$ cat config.mk
export PLATFORM = ihp-sg13g2
export DESIGN_NAME = shift_register_universal
export DESIGN_NICKNAME = d
export VERILOG_FILES = /design/src/rtl/shreg_pkg.sv /design/src/rtl/shreg_step_ctrl.sv /design/src/rtl/shift_register_universal.sv
export SDC_FILE = /design/constraint.sdc
export NUM_CORES = 1
export LEC_CHECK = 0
export BUFFER_PORTS_ARGS = -buffer_cell sg13g2_buf_4
export CORE_AREA = 18 18 81 84
export DETAILED_ROUTE_END_ITERATION = 10
export DIE_AREA = 0 0 99 102
export SLEW_MARGIN = 20
export SYNTH_ARGS = -nofsm -noshare
export SYNTH_HDL_FRONTEND = slang
export SYNTH_HIERARCHICAL = 1
export SYNTH_SLANG_ARGS = --single-unit
$ cat constraint.sdc
create_clock -name clock -period 2.6 [get_ports clock]
set_input_delay 0.39 -clock clock [delete_from_list [all_inputs] [get_ports clock]]
set_output_delay 0.39 -clock clock [all_outputs]
set_load 0.05 [all_outputs]
$ cat src/rtl/shreg_pkg.sv
// Shared types for the universal shift register: command codes and step-controller states.
// SHREG_ROTATE_EN enables the rotate commands; without it they behave as reserved codes.
package shreg_pkg;

   typedef enum logic [2:0] {
      HOLD  = 3'b000,
      LOAD  = 3'b001,
      SHR   = 3'b010,
      SHL   = 3'b011,
      ROTR  = 3'b100,
      ROTL  = 3'b101,
      CLEAR = 3'b110,
      RSVD  = 3'b111
   } mode_e;

   typedef enum logic [1:0] {
      IDLE = 2'd0,
      RUN  = 2'd1,
      DONE = 2'd2
   } state_e;

   // True for commands that consume a step count.
   function automatic logic is_shift(input mode_e m);
      case (m)
         SHR, SHL: return 1'b1;
`ifdef SHREG_ROTATE_EN
         ROTR, ROTL: return 1'b1;
`endif
         default: return 1'b0;
      endcase
   endfunction

endpackage

$ cat src/rtl/shreg_step_ctrl.sv
// Command FSM and step down-counter; issues one shift strobe per shift edge.
// state | meaning
// IDLE  | waiting for start
// RUN   | remaining shifts pending, one per edge
// DONE  | one-cycle completion pulse; may accept the next command
module shreg_step_ctrl
   import shreg_pkg::*;
#(
   parameter int SW = 3
) (
   input  logic          clock,
   input  logic          reset_n,
   input  logic          start,
   input  mode_e         mode,
   input  logic [SW-1:0] steps,
   output logic          busy,
   output logic          done,
   output logic          shift_en,
   output logic          accept,
   output mode_e         op
);

   localparam logic [SW-1:0] ONE = SW'(1);

   state_e        state, state_next;
   logic [SW-1:0] cnt, cnt_next;
   mode_e         mode_r, mode_next;

   always_ff @(posedge clock) begin
      if (!reset_n) begin
         state  <= IDLE;
         cnt    <= '0;
         mode_r <= HOLD;
      end else begin
         state  <= state_next;
         cnt    <= cnt_next;
         mode_r <= mode_next;
      end
   end

   always_comb begin
      state_next = state;
      cnt_next   = cnt;
      mode_next  = mode_r;
      shift_en   = 1'b0;
      accept     = 1'b0;
      op         = mode_r;
      case (state)
         RUN: begin
            shift_en = 1'b1;
            cnt_next = cnt - ONE;
            if (cnt == ONE) state_next = DONE;
         end
         default: begin
            state_next = IDLE;
            if (start && reset_n) begin
               accept    = 1'b1;
               op        = mode;
               mode_next = mode;
               // The first shift lands on the accepting edge itself.
               if (is_shift(mode) && steps != '0) begin
                  shift_en   = 1'b1;
                  cnt_next   = steps - ONE;
                  state_next = (steps == ONE) ? DONE : RUN;
               end else begin
                  state_next = DONE;
               end
            end
         end
      endcase
   end

   assign busy = (state == RUN);
   assign done = (state == DONE);

endmodule

$ cat src/rtl/shift_register_universal.sv
// Universal WIDTH-bit shift register: load, clear, shift left/right, optional rotate.
// Rotate support is built only when SHREG_ROTATE_EN is defined.
module shift_register_universal
   import shreg_pkg::*;
#(
   parameter  int WIDTH = 4,
   localparam int SW    = $clog2(WIDTH) + 1
) (
   input  logic             clock,
   input  logic             reset_n,
   input  logic             start,
   input  logic [2:0]       mode,
   input  logic [SW-1:0]    steps,
   input  logic [WIDTH-1:0] load_data,
   input  logic             ser_in_msb,
   input  logic             ser_in_lsb,
   output logic [WIDTH-1:0] q,
   output logic             ser_out_lsb,
   output logic             ser_out_msb,
   output logic             busy,
   output logic             done
);

   logic             shift_en;
   logic             accept;
   mode_e            op;
   logic [WIDTH-1:0] q_next;

   shreg_step_ctrl #(.SW(SW)) u_ctrl (
      .clock    (clock),
      .reset_n  (reset_n),
      .start    (start),
      .mode     (mode_e'(mode)),
      .steps    (steps),
      .busy     (busy),
      .done     (done),
      .shift_en (shift_en),
      .accept   (accept),
      .op       (op)
   );

   always_comb begin
      q_next = q;
      if (shift_en) begin
         case (op)
            SHR:     q_next = {ser_in_msb, q[WIDTH-1:1]};
            SHL:     q_next = {q[WIDTH-2:0], ser_in_lsb};
`ifdef SHREG_ROTATE_EN
            ROTR:    q_next = {q[0], q[WIDTH-1:1]};
            ROTL:    q_next = {q[WIDTH-2:0], q[WIDTH-1]};
`endif
            default: q_next = q;
         endcase
      end else if (accept) begin
         case (op)
            LOAD:    q_next = load_data;
            CLEAR:   q_next = '0;
            default: q_next = q;
         endcase
      end
   end

   always_ff @(posedge clock) begin
      if (!reset_n) q <= '0;
      else          q <= q_next;
   end

   assign ser_out_lsb = q[0];
   assign ser_out_msb = q[WIDTH-1];

endmodule

Word level (Yosys, flattened, before mapping)
Index checks and enable logic that the tools add are counted.
- register bits after elaboration: 12
- input port bits: 15
- output and inout bits: 8
- word-level logic and storage cells: 50
- muxes and demuxes: 22
- $add $sub $neg: 2
- reduce and logical (&&, ||, !) cells: 10
- equality and inequality tests: 12
- operators by type and width (operator ; number):
    one-hot mux 4 bit (2 select lines) ; 2
    two-way mux 3 bit ; 5
    == test 3 x 2 -> 1 bit, second input constant ; 4
    two-way mux 2 bit ; 5
    == test 3 x 1 -> 1 bit, second input constant ; 3
    two-way mux 1 bit ; 8
    two-way mux 4 bit ; 2
    nonzero test 2 bit ; 3
    nonzero test 3 bit ; 2
    subtractor 3 x 1 -> 3 bit, second input constant ; 2
    == test 3 bit, second input constant ; 1
    inequality test 3 x 1 -> 1 bit, second input constant ; 1
    AND reduction 3 bit ; 1
    == test 2 x 1 -> 1 bit, second input constant ; 1
    == test 2 bit, second input constant ; 1
    logical AND 1 bit ; 2
    inequality test 2 x 1 -> 1 bit, second input constant ; 1
    AND reduction 2 bit ; 1
    OR reduction 2 bit ; 1

Longest topological paths before layout
Gate-level depths: netlist (run 1).
- word-level depth: 11
- gate-level depth with buffers: 8
- depth with buffers taken out: 8

By module
Netlist (run 1), hierarchy kept.
- by module, submodules not included (module ; times used ; cells each ; area an instance (sq um) ; sequential area each (sq um)):
    shreg_step_ctrl ; 1 ; 58 ; 914.5 ; 391.9
    shift_register_universal ; 1 ; 36 ; 536.9 ; 196.0

Worst setup path before layout (run 1)
No wires, ideal clock.
- path type: input to register
- start: in start
- end: reg q[0]
- path buffers: 0
- cell stages on the path: 7
- data required time: 2461 ps
- arrival: 1341 ps
- path slack: 1121 ps
- library setup time: 139 ps
- path through: nand2_2 > nor2_2 > mux2_2 > nand3b_1 > mux2_1 > a22oi_1 > a221oi_1
- elaborated cells on any way between the ends: 19
- those cells by class: eq/ne (5); mux (10); reduce/logical (4)
- RTL lines (element ; RTL line ; source):
    start, declared ; shift_register_universal.sv:11 ; input logic start,
    logical AND 1 bit ; shreg_step_ctrl.sv:56 ; if (start && reset_n) begin
    two-way mux 1 bit ; shreg_step_ctrl.sv:56 ;
    two-way mux 1 bit ; shreg_step_ctrl.sv:48 ; case (state)
    via accept ; shift_register_universal.sv:25 ; logic accept;
    nonzero test 2 bit (no line) ; - ;
    AND reduction 3 bit (no line) ; - ;
    end signal, assigned ; shift_register_universal.sv:65 ; else q <= q_next;
    end, declared ; shift_register_universal.sv:17 ; output logic [WIDTH-1:0] q,
The timed path passes the listed nets, and every way through them passes these cells. The select of a mux whose other input is x is not followed.
A chain may end at the register's enable or synchronous reset.

Final worst setup path (run 1)
- start: in reset_n
- end: reg q[2]
- elaborated cells on any way between the ends: 19
- those cells by class: eq/ne (5); mux (10); reduce/logical (4)
- RTL lines (element ; RTL line ; source):
    start, declared ; shift_register_universal.sv:10 ; input logic reset_n,
    logical AND 1 bit ; shreg_step_ctrl.sv:56 ;
    two-way mux 1 bit ; shreg_step_ctrl.sv:56 ;
    two-way mux 1 bit ; shreg_step_ctrl.sv:48 ;
    via accept ; shift_register_universal.sv:25 ;
    nonzero test 2 bit (no line) ; - ;
    AND reduction 3 bit (no line) ; - ;
The timed path passes the listed nets, and every way through them passes these cells. The select of a mux whose other input is x is not followed.

==> summary by stage, run 1 <==
Status
The run finished with clean final reports.

Worst hold path
The worst min-delay path class is register to register. In this run the most critical hold path is launched from u_ctrl/cnt[1]$_SDFFE_PN0P_. Along the worst hold path, the cell count comes to 2. The terminating pin of the worst hold path is u_ctrl/cnt[1]$_SDFFE_PN0P_.

Clocking
The later-pin clock latency in the skew report is 170 ps. The post-cts sizing count is 0. The post-CTS setup buffer count is 0. The number of buffers added by the clock tree synthesis step is 3. TritonCTS built the clock tree. CTS built an H-tree with a depth of 1. CTS saw 12 sinks.

Counting along the longest clock path gives a buffer depth of 2. Clock-pin slew was measured on the worst setup and hold paths at 70 ps. After clock tree synthesis, the flow added hold-fix buffers numbering 0.

The cell sitting at the root of the clock tree is a buf_2.

GRT
The via count of the first global-routing pass was 749. The pin count of the biggest net entering global routing is 9. The wire length of the first global-routing pass is 4530 um. After global routing the overflow that remains totals 0.

The initial antenna violation count is 0. Global routing used 4.11% of the available tracks across all layers.

STA
The max-fanout violation count is 0. After routing, the total negative slack on setup checks comes to 0 ps. The relative slew slack is 90.7%.

Setup violations remaining at the end of the flow were counted as 0. The slew at the pin closest to its max-slew limit is 234 ps. The final-report hold violation count came to 0. The setup skew after layout is 10.0 ps. The final critical delay including setup and external delays is 1540 ps. Setup repair after global routing left no endpoint under its margin. The number of pins with negative max-slew slack in the final report is 0.

The timing-limited maximum frequency is 649 MHz. Of the available clock period, the critical path in the final layout requires 59.3%.

Cells and area
In the final layout, the share of cells above drive strength 1 is 27.6%. The number of nets in the finished design is 144. 0 antenna diodes ended up in the layout. The count of fill cells added during filler insertion is 256. The post-synthesis to final-layout area growth is 26.7%. After the flow finishes, the layout carries non-filler instances totaling 127.

Place
The count of placed standard cells including taps is 124. At the end of routability-driven placement, the weighted congestion stood at 0.473. The wire-length estimate of the detail-placed layout is 2370 um. The total of buffers placed on input and output ports is 22.

Floorplanning
The number of tap instances is 0. The width of the die is 99 um. The overall die height is 102 um. The effective utilization at floorplan is 36.2%.

The floorplan step defined a core boundary enclosing 4010 um^2. The floorplan step defined a die boundary enclosing 10100 um^2. In this run the count of I/O pins placed on the die edge is 23. Row generation in the floorplan step produced 17 rows.

Critical path
The largest single stage delay on the critical path is 230 ps. For the worst setup path, the data required time is 2620 ps. Among all stages on the critical path, the largest delay is contributed by nand3b_1. Traced cell by cell, the critical path runs through buf_4 > nand2_2 > nor2_2 > mux2_2 > nand3b_1 > mux2_1 > a22oi_1 > a221oi_1. The critical path in this run is classified as input pin to register. The type of destination of the critical path is a register. The worst setup path is launched from an input pin. In this run the critical register-to-register path is launched from u_ctrl/state[1]$_SDFFE_PN0P_. For the worst setup path, the data arrival time is 1560 ps.

Measured in cells, the most critical reg-to-reg path has a length of 8. In this run the worst path has a maximum fanout of 7. The endpoint identified for the worst register-to-register timing path is q[2]$_SDFFE_PN0P_. In this run the register-to-register setup slack is 1090 ps.

Route
The detailed router put a total of 1430 um of wire on Metal2. After detailed routing, the number of remaining DRC violations is 0. The routed design uses 1250 um of Metal3 wire. The via count is 725.

After detailed routing, the average wire length per cell comes to 21.9 um. The detailed-router iteration count before antenna repair is 4. The routed design has 2780 um of wire.

The count of routing violations after the opening detailed-route iteration is 74. Summed over all nets, wire length on Metal4 after detailed routing comes to 97 um. Once detail routing completed, the nets flagged for antenna violations numbered 0. After detailed routing, the number of vias per cell comes to 5.71. In this run the top signal layer used is Metal4.

Synth
The cell count after synthesis is 94. The share of the synthesized area in the top cell type is 40.5%. The number of warnings reported in the yosys synthesis log is 4. The library cell occupying the most area in the post-synthesis netlist is dfrbpq_1. After synthesis the cells add up to 1450 um^2. The number of distinct library cells after synthesis is 30.

Synthesis inferred 12 register bits. The portion of the post-synthesis area used by sequential elements is 40.5%. A synthesized cell averages 15.4 um^2. After synthesis, the cell types taking the most area are dfrbpq_1, a221oi_1, nor2_1.

Power and ir drop
The power per unit of standard cell area is 216 nW/um^2. The cell leakage power is 143 nW. VDD sags by at most 1.57 mV.

Run
Max-cap violations in this run came to 0.
-- state kept, by name, indices dropped and copies added (netlist names) --
name and flops:
q 4, u_ctrl/cnt 3, u_ctrl/mode_r 3, u_ctrl/state 2
-- per-stage QoR --
| step | hold slack (ps) | setup slack, ps | area [um^2] | power [mW] | utilization (%) |
|---|---|---|---|---|---|
| 2_1_floorplan | 294 | 1120 | 1520 | 0.316 | - |
| 3_3_place_gp | 321 | 950 | 1810 | 0.342 | 45.2 |
| 3_5_place_dp | 341 | 894 | 1810 | 0.343 | 45.2 |
| 4_1_cts | 364 | 1070 | 1840 | 0.401 | 45.9 |
| 5_1_grt | 373 | 949 | 1840 | 0.415 | 45.9 |
| 6_report | 353 | 1060 | 1840 | 0.397 | 45.9 |
-- final cells by class --
cell class / instances / area, um^2 / share of cell area, %
flip-flops and latches: 12 / 588 / 32.0
repair buffers: 23 / 327 / 17.8
multi-input cells: 70 / 767 / 41.7
clock buffers: 3 / 27.2 / 1.48
tie cells: 12 / 87.1 / 4.73
inverters: 7 / 43.5 / 2.37
-- metal layers --
metal | track usage (%) | vias to the layer above
Metal1 | - | 396
Metal2 | 10.2 | 315
Metal3 | 6.58 | 14
Metal4 | 0 | 0
Metal5 | 0 | -
-- cell usage after synthesis --
master,instances
mux2_1,4
buf_1,2
nor3_2,1
or2_1,1
nor3_1,2
nand2_2,1
nor4_1,1
inv_1,6
a221oi_1,6
a21o_1,2
dfrbpq_1,12
nand2b_2,2
and3_1,1
nand2_1,1
nor2_1,12
and2_1,3
nand2b_1,3
a21oi_1,6
o21ai_1,6
nand3b_1,1
xnor2_1,1
buf_8,1
mux2_2,3
nor2b_1,4
nand3_1,2
nor2_2,1
inv_4,1
or2_2,1
a22oi_1,5
tiehi,2
-- worst max-delay path, delay by kind of cell --
family	cells	cell delay, ps
AOI/OAI and AO/OA	2	230
buffers and inverters	1	90
muxes	2	410
and+or+nand+nor	3	430
-- power breakdown --
part           internal [mW]  switching [mW]
Combinational         0.0355          0.0388
Sequential             0.260         0.00469
Clock                 0.0231          0.0355
-- worst max path at each step --
stage	from	endpoint	slack, ps	depth (start not counted)
2_1_floorplan	start	q[0]$_SDFFE_PN0P_	1120	7
3_3_place_gp	reset_n	q[2]$_SDFFE_PN0P_	950	8
5_1_grt	reset_n	q[0]$_SDFFE_PN0P_	950	8
3_5_place_dp	reset_n	q[0]$_SDFFE_PN0P_	890	8
4_1_cts	reset_n	q[0]$_SDFFE_PN0P_	1070	8
6_report	reset_n	q[2]$_SDFFE_PN0P_	1060	8
-- layout by cell type, fill, tap and decap left out, types with 4 or more instances in the layout --
cell type  instances
nor2_1            12
dfrbpq_1          12
mux2_1             4
a221oi_1           6
a21oi_1            6
buf_4             22
tiehi             12
nor2b_1            4
o21ai_1            6
a22oi_1            5
inv_1              6
-- logic make-up after synthesis --
logic type | count (synthesis) | share of synthesized area, %
mux | 7 | 9.13
compound gates | 25 | 19.0
xor+xnor | 1 | 1.00
simple gates | 37 | 23.8
other cells | 2 | 1.00
flops | 12 | 40.5
buf+inv | 10 | 5.63
Power figures use the tool's default switching activity.
==> run 2: changes to the inputs <==
==> constraint.sdc (replaced) <==
create_clock -name clock -period 1.3 [get_ports clock]
set_input_delay 0.195 -clock clock [delete_from_list [all_inputs] [get_ports clock]]
set_output_delay 0.195 -clock clock [all_outputs]
set_load 0.05 [all_outputs]
==> run 2 against run 1 <==
  * Routed wire length increased by 6.8%
  * Global-route usage rose by 0.25 points
  * Critical path depth up 1
  * Sequential power is 100% higher
  * Worst setup slack worse by 1100 ps
  * The run now ends with negative setup slack unresolved
  * Sequential share of layout area is 1.9 points lower
  * Die area unchanged
  * Highest routed layer unchanged
  * Count of clock-buffer cells in the layout did not move
==> summary by stage, run 2 (synthesis results as in run 1) <==
Place
In this run the cell area measured after placement is 1880 um^2. The count of placed standard cells including taps is 132. Routability-driven placement finished with a final weighted congestion of 0.473.

OpenSTA, run right after detailed placement, puts the worst setup slack at -61.3 ps. Detailed placement finished with a half-perimeter wire length of 2490 um. Buffers placed on the I/O ports in this run total 22.

Worst hold path
The worst hold path begins at load_data[1]. The terminating pin of the worst hold path is q[1]$_SDFFE_PN0P_. The worst hold path was traced through 3 stages. The worst min-delay path class is input pin to register.

Floorplanning
Across the placement rows, the number of tap cells is 0. The die is 99 um wide. The area of the core is 4010 um^2. In this run the vertical extent of the chip is 102 um.

During I/O placement, the number of pins put on the boundary was 23. The floorplan has 17 rows. The initial utilization of the core area, before any placement, comes to 36.2%. The floorplan step defined a die boundary enclosing 10100 um^2.

GRT
In the global route stage, overall resource usage came out at 4.36%. The via count of the first global-routing pass is 808. The pin count of the biggest net entering global routing is 9. The wire length of the first global-routing pass is 4900 um. The initial antenna violation count is 0.

For this run the aggregate overflow at the end of global routing stands at 0.

Critical path
The critical path starts at u_ctrl/state[1]$_SDFFE_PN0P_. The worst setup path is captured at a register. The worst register-to-register path begins at u_ctrl/state[1]$_SDFFE_PN0P_. The end of the worst register-to-register path is q[2]$_SDFFE_PN0P_.

The number of cells on the worst reg-to-reg path is 9. The launching element type of the critical path is a register. The largest driver fanout on the critical path is 4.

STA puts the critical path data required time at 1320 ps. The worst register-to-register path has a setup slack of -40 ps. By startpoint and endpoint, the worst setup path is classified as register to register. The data arrival time of the worst path is 1360 ps.

Clocking
Clock latency on the worst-skew pair, taken at its later pin, is 170 ps. The clock passes through at most 2 buffers. The TritonCTS clock tree is built. In this run the clock root is driven by a buf_2. The number of levels in the clock H-tree is 1. The tree built by TritonCTS fans out to 12 sinks. The clock transition at the registers of the reported paths is 80 ps. The number of buffers added by the clock tree synthesis step is 3.

The number of hold buffers added after CTS was 0.

Power and ir drop
For this design the ratio of total power to cell area is 414 nW/um^2. The cell leakage power is 135 nW. Across the VDD grid, the largest voltage drop is 3.27 mV.

Cells and area
The largest registers in the layout are q: 4 flops, u_ctrl/cnt: 3 flops, u_ctrl/mode_r: 3 flops. The number of flip-flops under the largest register name is 4. The final layout contains 158 nets. From synthesis to final layout, the design area changed by 34.7%. The top cell types in the final layout, fill and taps aside, are buf_4, buf_1, nor2_1, dfrbpq_1, tiehi.

The register with the most flip-flops in the final layout is q. The number of standard cells in the layout, taps in and fillers out is 141. Summing all non-filler instances in the final layout gives an area of 1960 um^2. The leading cell type in the layout, fill and taps excluded is buf_4.

The number of antenna diodes in the final layout is 0. In the final layout, the share of cells above drive strength 1 is 27.0%.

Route
After detailed routing, the Metal4 layer carries 138 um of wire. After detailed routing, the number of vias per cell comes to 5.57. The detailed router put a total of 1600 um of wire on Metal2. The first routing iteration left 60 violations. The routed layout has 785 vias. The count of antenna-violating nets left after detailed routing is 0. The total DRC errors in the routed layout is 0.

The routed design uses 1240 um of Metal3 wire. Dividing the detail-routed wire length by the instance count gives 21.1 um. Wires add up to 2970 um. Before antenna repair, the detailed router went through 4 iterations.

Run
The reported max-cap violation count is 0.

STA
After layout, the worst setup slack is -40.3 ps. Setup violations remaining at the end of the flow were counted as 2. Setup repair after global routing could not meet its margin everywhere. The final-report hold violation count is 0. The number of pins with negative max-slew slack in the final report was 0. The relative slew slack is 92.4%. The final critical path takes up 103% of the cycle. The smallest clock period supported by the final layout is computed as 1340 ps.

Between clock sinks in the finished design, the worst skew comes to 10.2 ps. For the pin with the worst max-slew slack, the measured transition is 190 ps. Based on the critical path, the design can be clocked at up to 746 MHz. The max-fanout violation count is 0.

Status
The flow ran to the end, but the final reports show violations. The checks that failed: negative setup slack.
-- run 2: changes by cell type in the layout (fill, tap and decap cells not counted) --
cell and delta:
buf_4 +1, buf_2 +1, nand2b_2 +1, buf_1 +12
nand2b_1 -1
-- run 2: where the power goes --
part | internal (mW) | switching, mW
Clock | 0.0464 | 0.0770
Combinational | 0.0784 | 0.0802
Sequential | 0.519 | 0.00951
-- run 2: cell type report --
type	count	area, um^2
fill	261	2050
tie	12	87.1
clock buffer	3	27.2
inverter	7	43.5
sequential	12	588
multi-input combinational	70	773
timing repair buffer	37	437
-- run 2: metrics by stage --
| step | hold WS, ps | utilization (%) | setup TNS (ps) | total power, mW |
|---|---|---|---|---|
| after floorplan | 282 | - | -27.3 | 0.632 |
| after global placement | 318 | 46.8 | -95.8 | 0.688 |
| after detailed placement | 331 | 46.8 | -181 | 0.692 |
| after CTS | 243 | 48.2 | -67.7 | 0.812 |
| after global routing | 252 | 48.8 | -425 | 0.846 |
| final | 249 | 48.8 | -60.7 | 0.810 |
-- run 2: repair_timing --
item,CTS,global route
setup buffers,4,2
setup endpoints to repair,3,4
gates resized for setup,0,1
pin swaps,1,2
-- run 2: worst max-delay path by stage --
| stage | end | slack [ps] | cells after the start |
|---|---|---|---|
| 6_report | q[2]$_SDFFE_PN0P_ | -40 | 9 |
| 5_1_grt | q[2]$_SDFFE_PN0P_ | -130 | 9 |
| 4_1_cts | q[0]$_SDFFE_PN0P_ | -30 | 9 |
| 3_5_place_dp | q[2]$_SDFFE_PN0P_ | -60 | 9 |
| 3_3_place_gp | q[0]$_SDFFE_PN0P_ | -30 | 9 |
| 2_1_floorplan | q[1]$_SDFFE_PN0P_ | -10 | 8 |
-- run 2: layer usage --
metal	part of all wire (%)	track usage, %
Metal3	42	6.17
Metal2	54	11.6
Metal4	4.6	0.282
Metal5	0	0
-- run 2: critical path, stage by stage (launching register included) --
cell and delay [ps]:
dfrbpq_1 190, nand2b_2 100, inv_4 30, nor2_2 90, mux2_2 210, buf_1 80, nor2b_1 90, and3_1 190
nor2_1 50, a221oi_1 140
==> run 3: changes to the inputs <==
==> constraint.sdc (replaced) <==
create_clock -name clock -period 1.3 [get_ports clock]
set_input_delay 0 -clock clock [delete_from_list [all_inputs] [get_ports clock]]
set_output_delay 0 -clock clock [all_outputs]
set_load 0.05 [all_outputs]
==> run 3 against run 2 <==
  * Critical endpoint unchanged
  * Final cell count is 1.4% lower
  * Worst setup slack worse by 10 ps
  * Combinational power barely moved
  * The flow still finishes with violations (negative setup slack)
  * Utilization about the same
  * Sequential share of layout area about the same
  * Via count down 1.0%
  * Power hardly changed
  * Fmax down 0.74%
  * Sequential power about the same
  * Non-clock buffer count decreased by 2
  * First-iteration DRC count is 1.7% higher
  * Critical path depth is the same
==> summary by stage, run 3 (synthesis results as in run 1) <==
GRT
The initial antenna violation count is 0. The overall global routing resource usage is 4.59%. The via count of the first global-routing pass is 778. For this run the aggregate overflow at the end of global routing stands at 0. The pin count of the biggest net entering global routing is 8. The wire length of the first global-routing pass is 5100 um.

Critical path
The end of the worst register-to-register path is q[2]$_SDFFE_PN0P_. The type of destination of the critical path is a register. The launching element type of the critical path is a register. The critical path data required time is 1320 ps. The launch point of the worst reg-to-reg path is u_ctrl/state[1]$_SDFFE_PN0P_. The worst setup path is of the register to register kind. In this run the register-to-register setup slack is -50 ps. In this run the worst path has a maximum fanout of 4.

At the worst endpoint, the arrival time is 1370 ps. The delay contributed by the slowest stage of the critical path is 220 ps. The worst reg-to-reg path cell count is 9. The cell type of the slowest stage on the worst timing path is mux2_2.

The critical path goes through nand2b_2 > inv_4 > nor2_2 > mux2_2 > buf_1 > nor2b_1 > and3_1 > nor2_1 > a221oi_1.

Clocking
No sink is reached through more buffers than the 2 on the longest clock path. TritonCTS built the clock tree. The clock transition at the registers of the reported paths is 80 ps.

The number of buffers added by the clock tree synthesis step is 3. The later-pin clock latency in the skew report is 170 ps. The root cell of the clock tree is buf_2. The clock drives 12 sinks. The number of levels in the clock H-tree is 1.

Cells and area
In the final layout, the registers with the most flip-flops are q: 4 flops, u_ctrl/cnt: 3 flops, u_ctrl/mode_r: 3 flops. The area occupied by multi-input gates is 777 um^2. Cells with a size suffix above 1 make up 28.1% of the layout. The layout has 242 filler cells. Cells fill 48.7% of the core in the end.

The register area is 588 um^2. The number of standard cells in the layout, taps in and fillers out is 139. Leaving out fill and tap cells, the most frequent cells in the layout are buf_4, nor2_1, dfrbpq_1, tiehi, buf_1.

0 antenna diodes ended up in the layout. The leading cell type in the layout, fill and taps excluded is buf_4. The number of flip-flops under the largest register name is 4.

The net count of the finished layout is 156. Counting flops per register, the top entry is q. Compared with the post-synthesis result, the final layout area differs by 34.6%.

Route
The count of antenna-violating nets left after detailed routing is 0. Dividing the detail-routed wire length by the instance count gives 22.2 um. The total DRC errors in the routed layout is 0. The number of vias per cell after detailed routing is 5.59. The detailed-router iteration count before antenna repair is 4. The count of routing violations after the opening detailed-route iteration is 61. The total detailed-routing wirelength is 3090 um. The via count is 777.

STA
After layout, the minimum clock period comes to 1350 ps. Summed over all failing endpoints, the final setup total negative slack is -167 ps. The setup skew after layout is 12.7 ps. The number of setup violations in the final report is 4.

The slew at the pin closest to its max-slew limit is 206 ps. The worst pin sits at a relative slew slack of 91.8%. The final cycle utilization of the critical path is 104%. Based on the critical path, the design can be clocked at up to 741 MHz. The number of pins with negative max-slew slack in the final report was 0.

The final worst setup slack is -50.3 ps. The final-report hold violation count is 0. Across all hold checks on the routed design, the worst slack comes to 38.1 ps.

The max-fanout violation count was 0. Setup repair after global routing could not meet its margin everywhere.

Floorplanning
The effective utilization at floorplan is 36.2%. The core region is 4010 um^2. Measured along the y axis, the die boundary spans 102 um. For this floorplan the total number of well-tap instances is 0. The die covers 10100 um^2. 23 I/O pins were placed. The width of the die is 99 um. The cell row count is 17.

Worst hold path
The worst hold path begins at reset_n. The worst hold path belongs to the class input pin to register. The number of cells on the worst hold path is 3. For hold timing, the worst endpoint is u_ctrl/cnt[1]$_SDFFE_PN0P_.

Power and ir drop
The power per unit of standard cell area is 415 nW/um^2. Summed over all cells, the static leakage comes to 140 nW. The maximum VDD drop is 3.13 mV.

Status
The run finished, with violations left. The checks that failed: negative setup slack.

Place
The final HPWL from detailed placement is 2550 um. The count of placed standard cells including taps is 130. Routability-driven placement finished with a final weighted congestion of 0.474. Input and output buffers added on the ports amount to 22. Timing analysis after detailed placement gives a worst setup slack of -17.1 ps.

Run
The reported max-cap violation count is 0.
## run 3: changes by cell type in the layout (fill, tap and decap cells not counted)
cell           previous run  this run
buf_1                    13        10
dlygate4sd3_1             0         1
nor2b_1                   4         3
nor2b_2                   0         1
## run 3: final cells by class
type,count,share of cell area (%)
sequential,12,30.1
inverter,7,2.23
tie,12,4.46
timing repair buffer,35,22.1
clock buffer,3,1.39
multi-input combinational,70,39.7
## run 3: worst max path at each step
stage                            startpoint                end
6_report       u_ctrl/state[1]$_SDFFE_PN0P_  q[2]$_SDFFE_PN0P_
5_1_grt        u_ctrl/state[1]$_SDFFE_PN0P_  q[2]$_SDFFE_PN0P_
4_1_cts        u_ctrl/state[1]$_SDFFE_PN0P_  q[2]$_SDFFE_PN0P_
3_5_place_dp   u_ctrl/state[1]$_SDFFE_PN0P_  q[2]$_SDFFE_PN0P_
3_3_place_gp   u_ctrl/state[1]$_SDFFE_PN0P_  q[0]$_SDFFE_PN0P_
2_1_floorplan  u_ctrl/state[1]$_SDFFE_PN0P_  q[1]$_SDFFE_PN0P_
## run 3: power breakdown
part           switching (mW)  internal, mW
Combinational          0.0809        0.0794
Clock                  0.0758        0.0464
Sequential            0.00988         0.519
## run 3: what timing repair did
item | 4_1_cts | 5_1_grt
hold buffers | 1 | 0
pin swaps | 4 | 4
setup buffers | 4 | 1
resized for setup | 0 | 2
endpoints found under the hold margin | 3 | 0
gates cloned | 0 | 0
endpoints found under the setup margin | 4 | 4
## run 3: worst max-delay path: cells and delay by family (launching register included)
family                 cells  cell delay [ps]
and+or+nand+nor            5              550
DFF                        1              200
AOI/OAI and AO/OA          1              120
muxes                      1              220
buffers and inverters      2              120
## run 3: routing by layer
layer	global-route usage (%)	wire length (um)	vias to the layer above
Metal5	0	0	-
Metal4	0	81	0
Metal3	6.58	1300	11
Metal2	12.4	1700	345
Metal1	-	-	421
## run 3: per-stage QoR
step	power, mW	instance area (um^2)
after floorplan	0.632	1520
after global placement	0.688	1860
after detailed placement	0.691	1860
after CTS	0.814	1940
after global routing	0.847	1950
final	0.811	1950
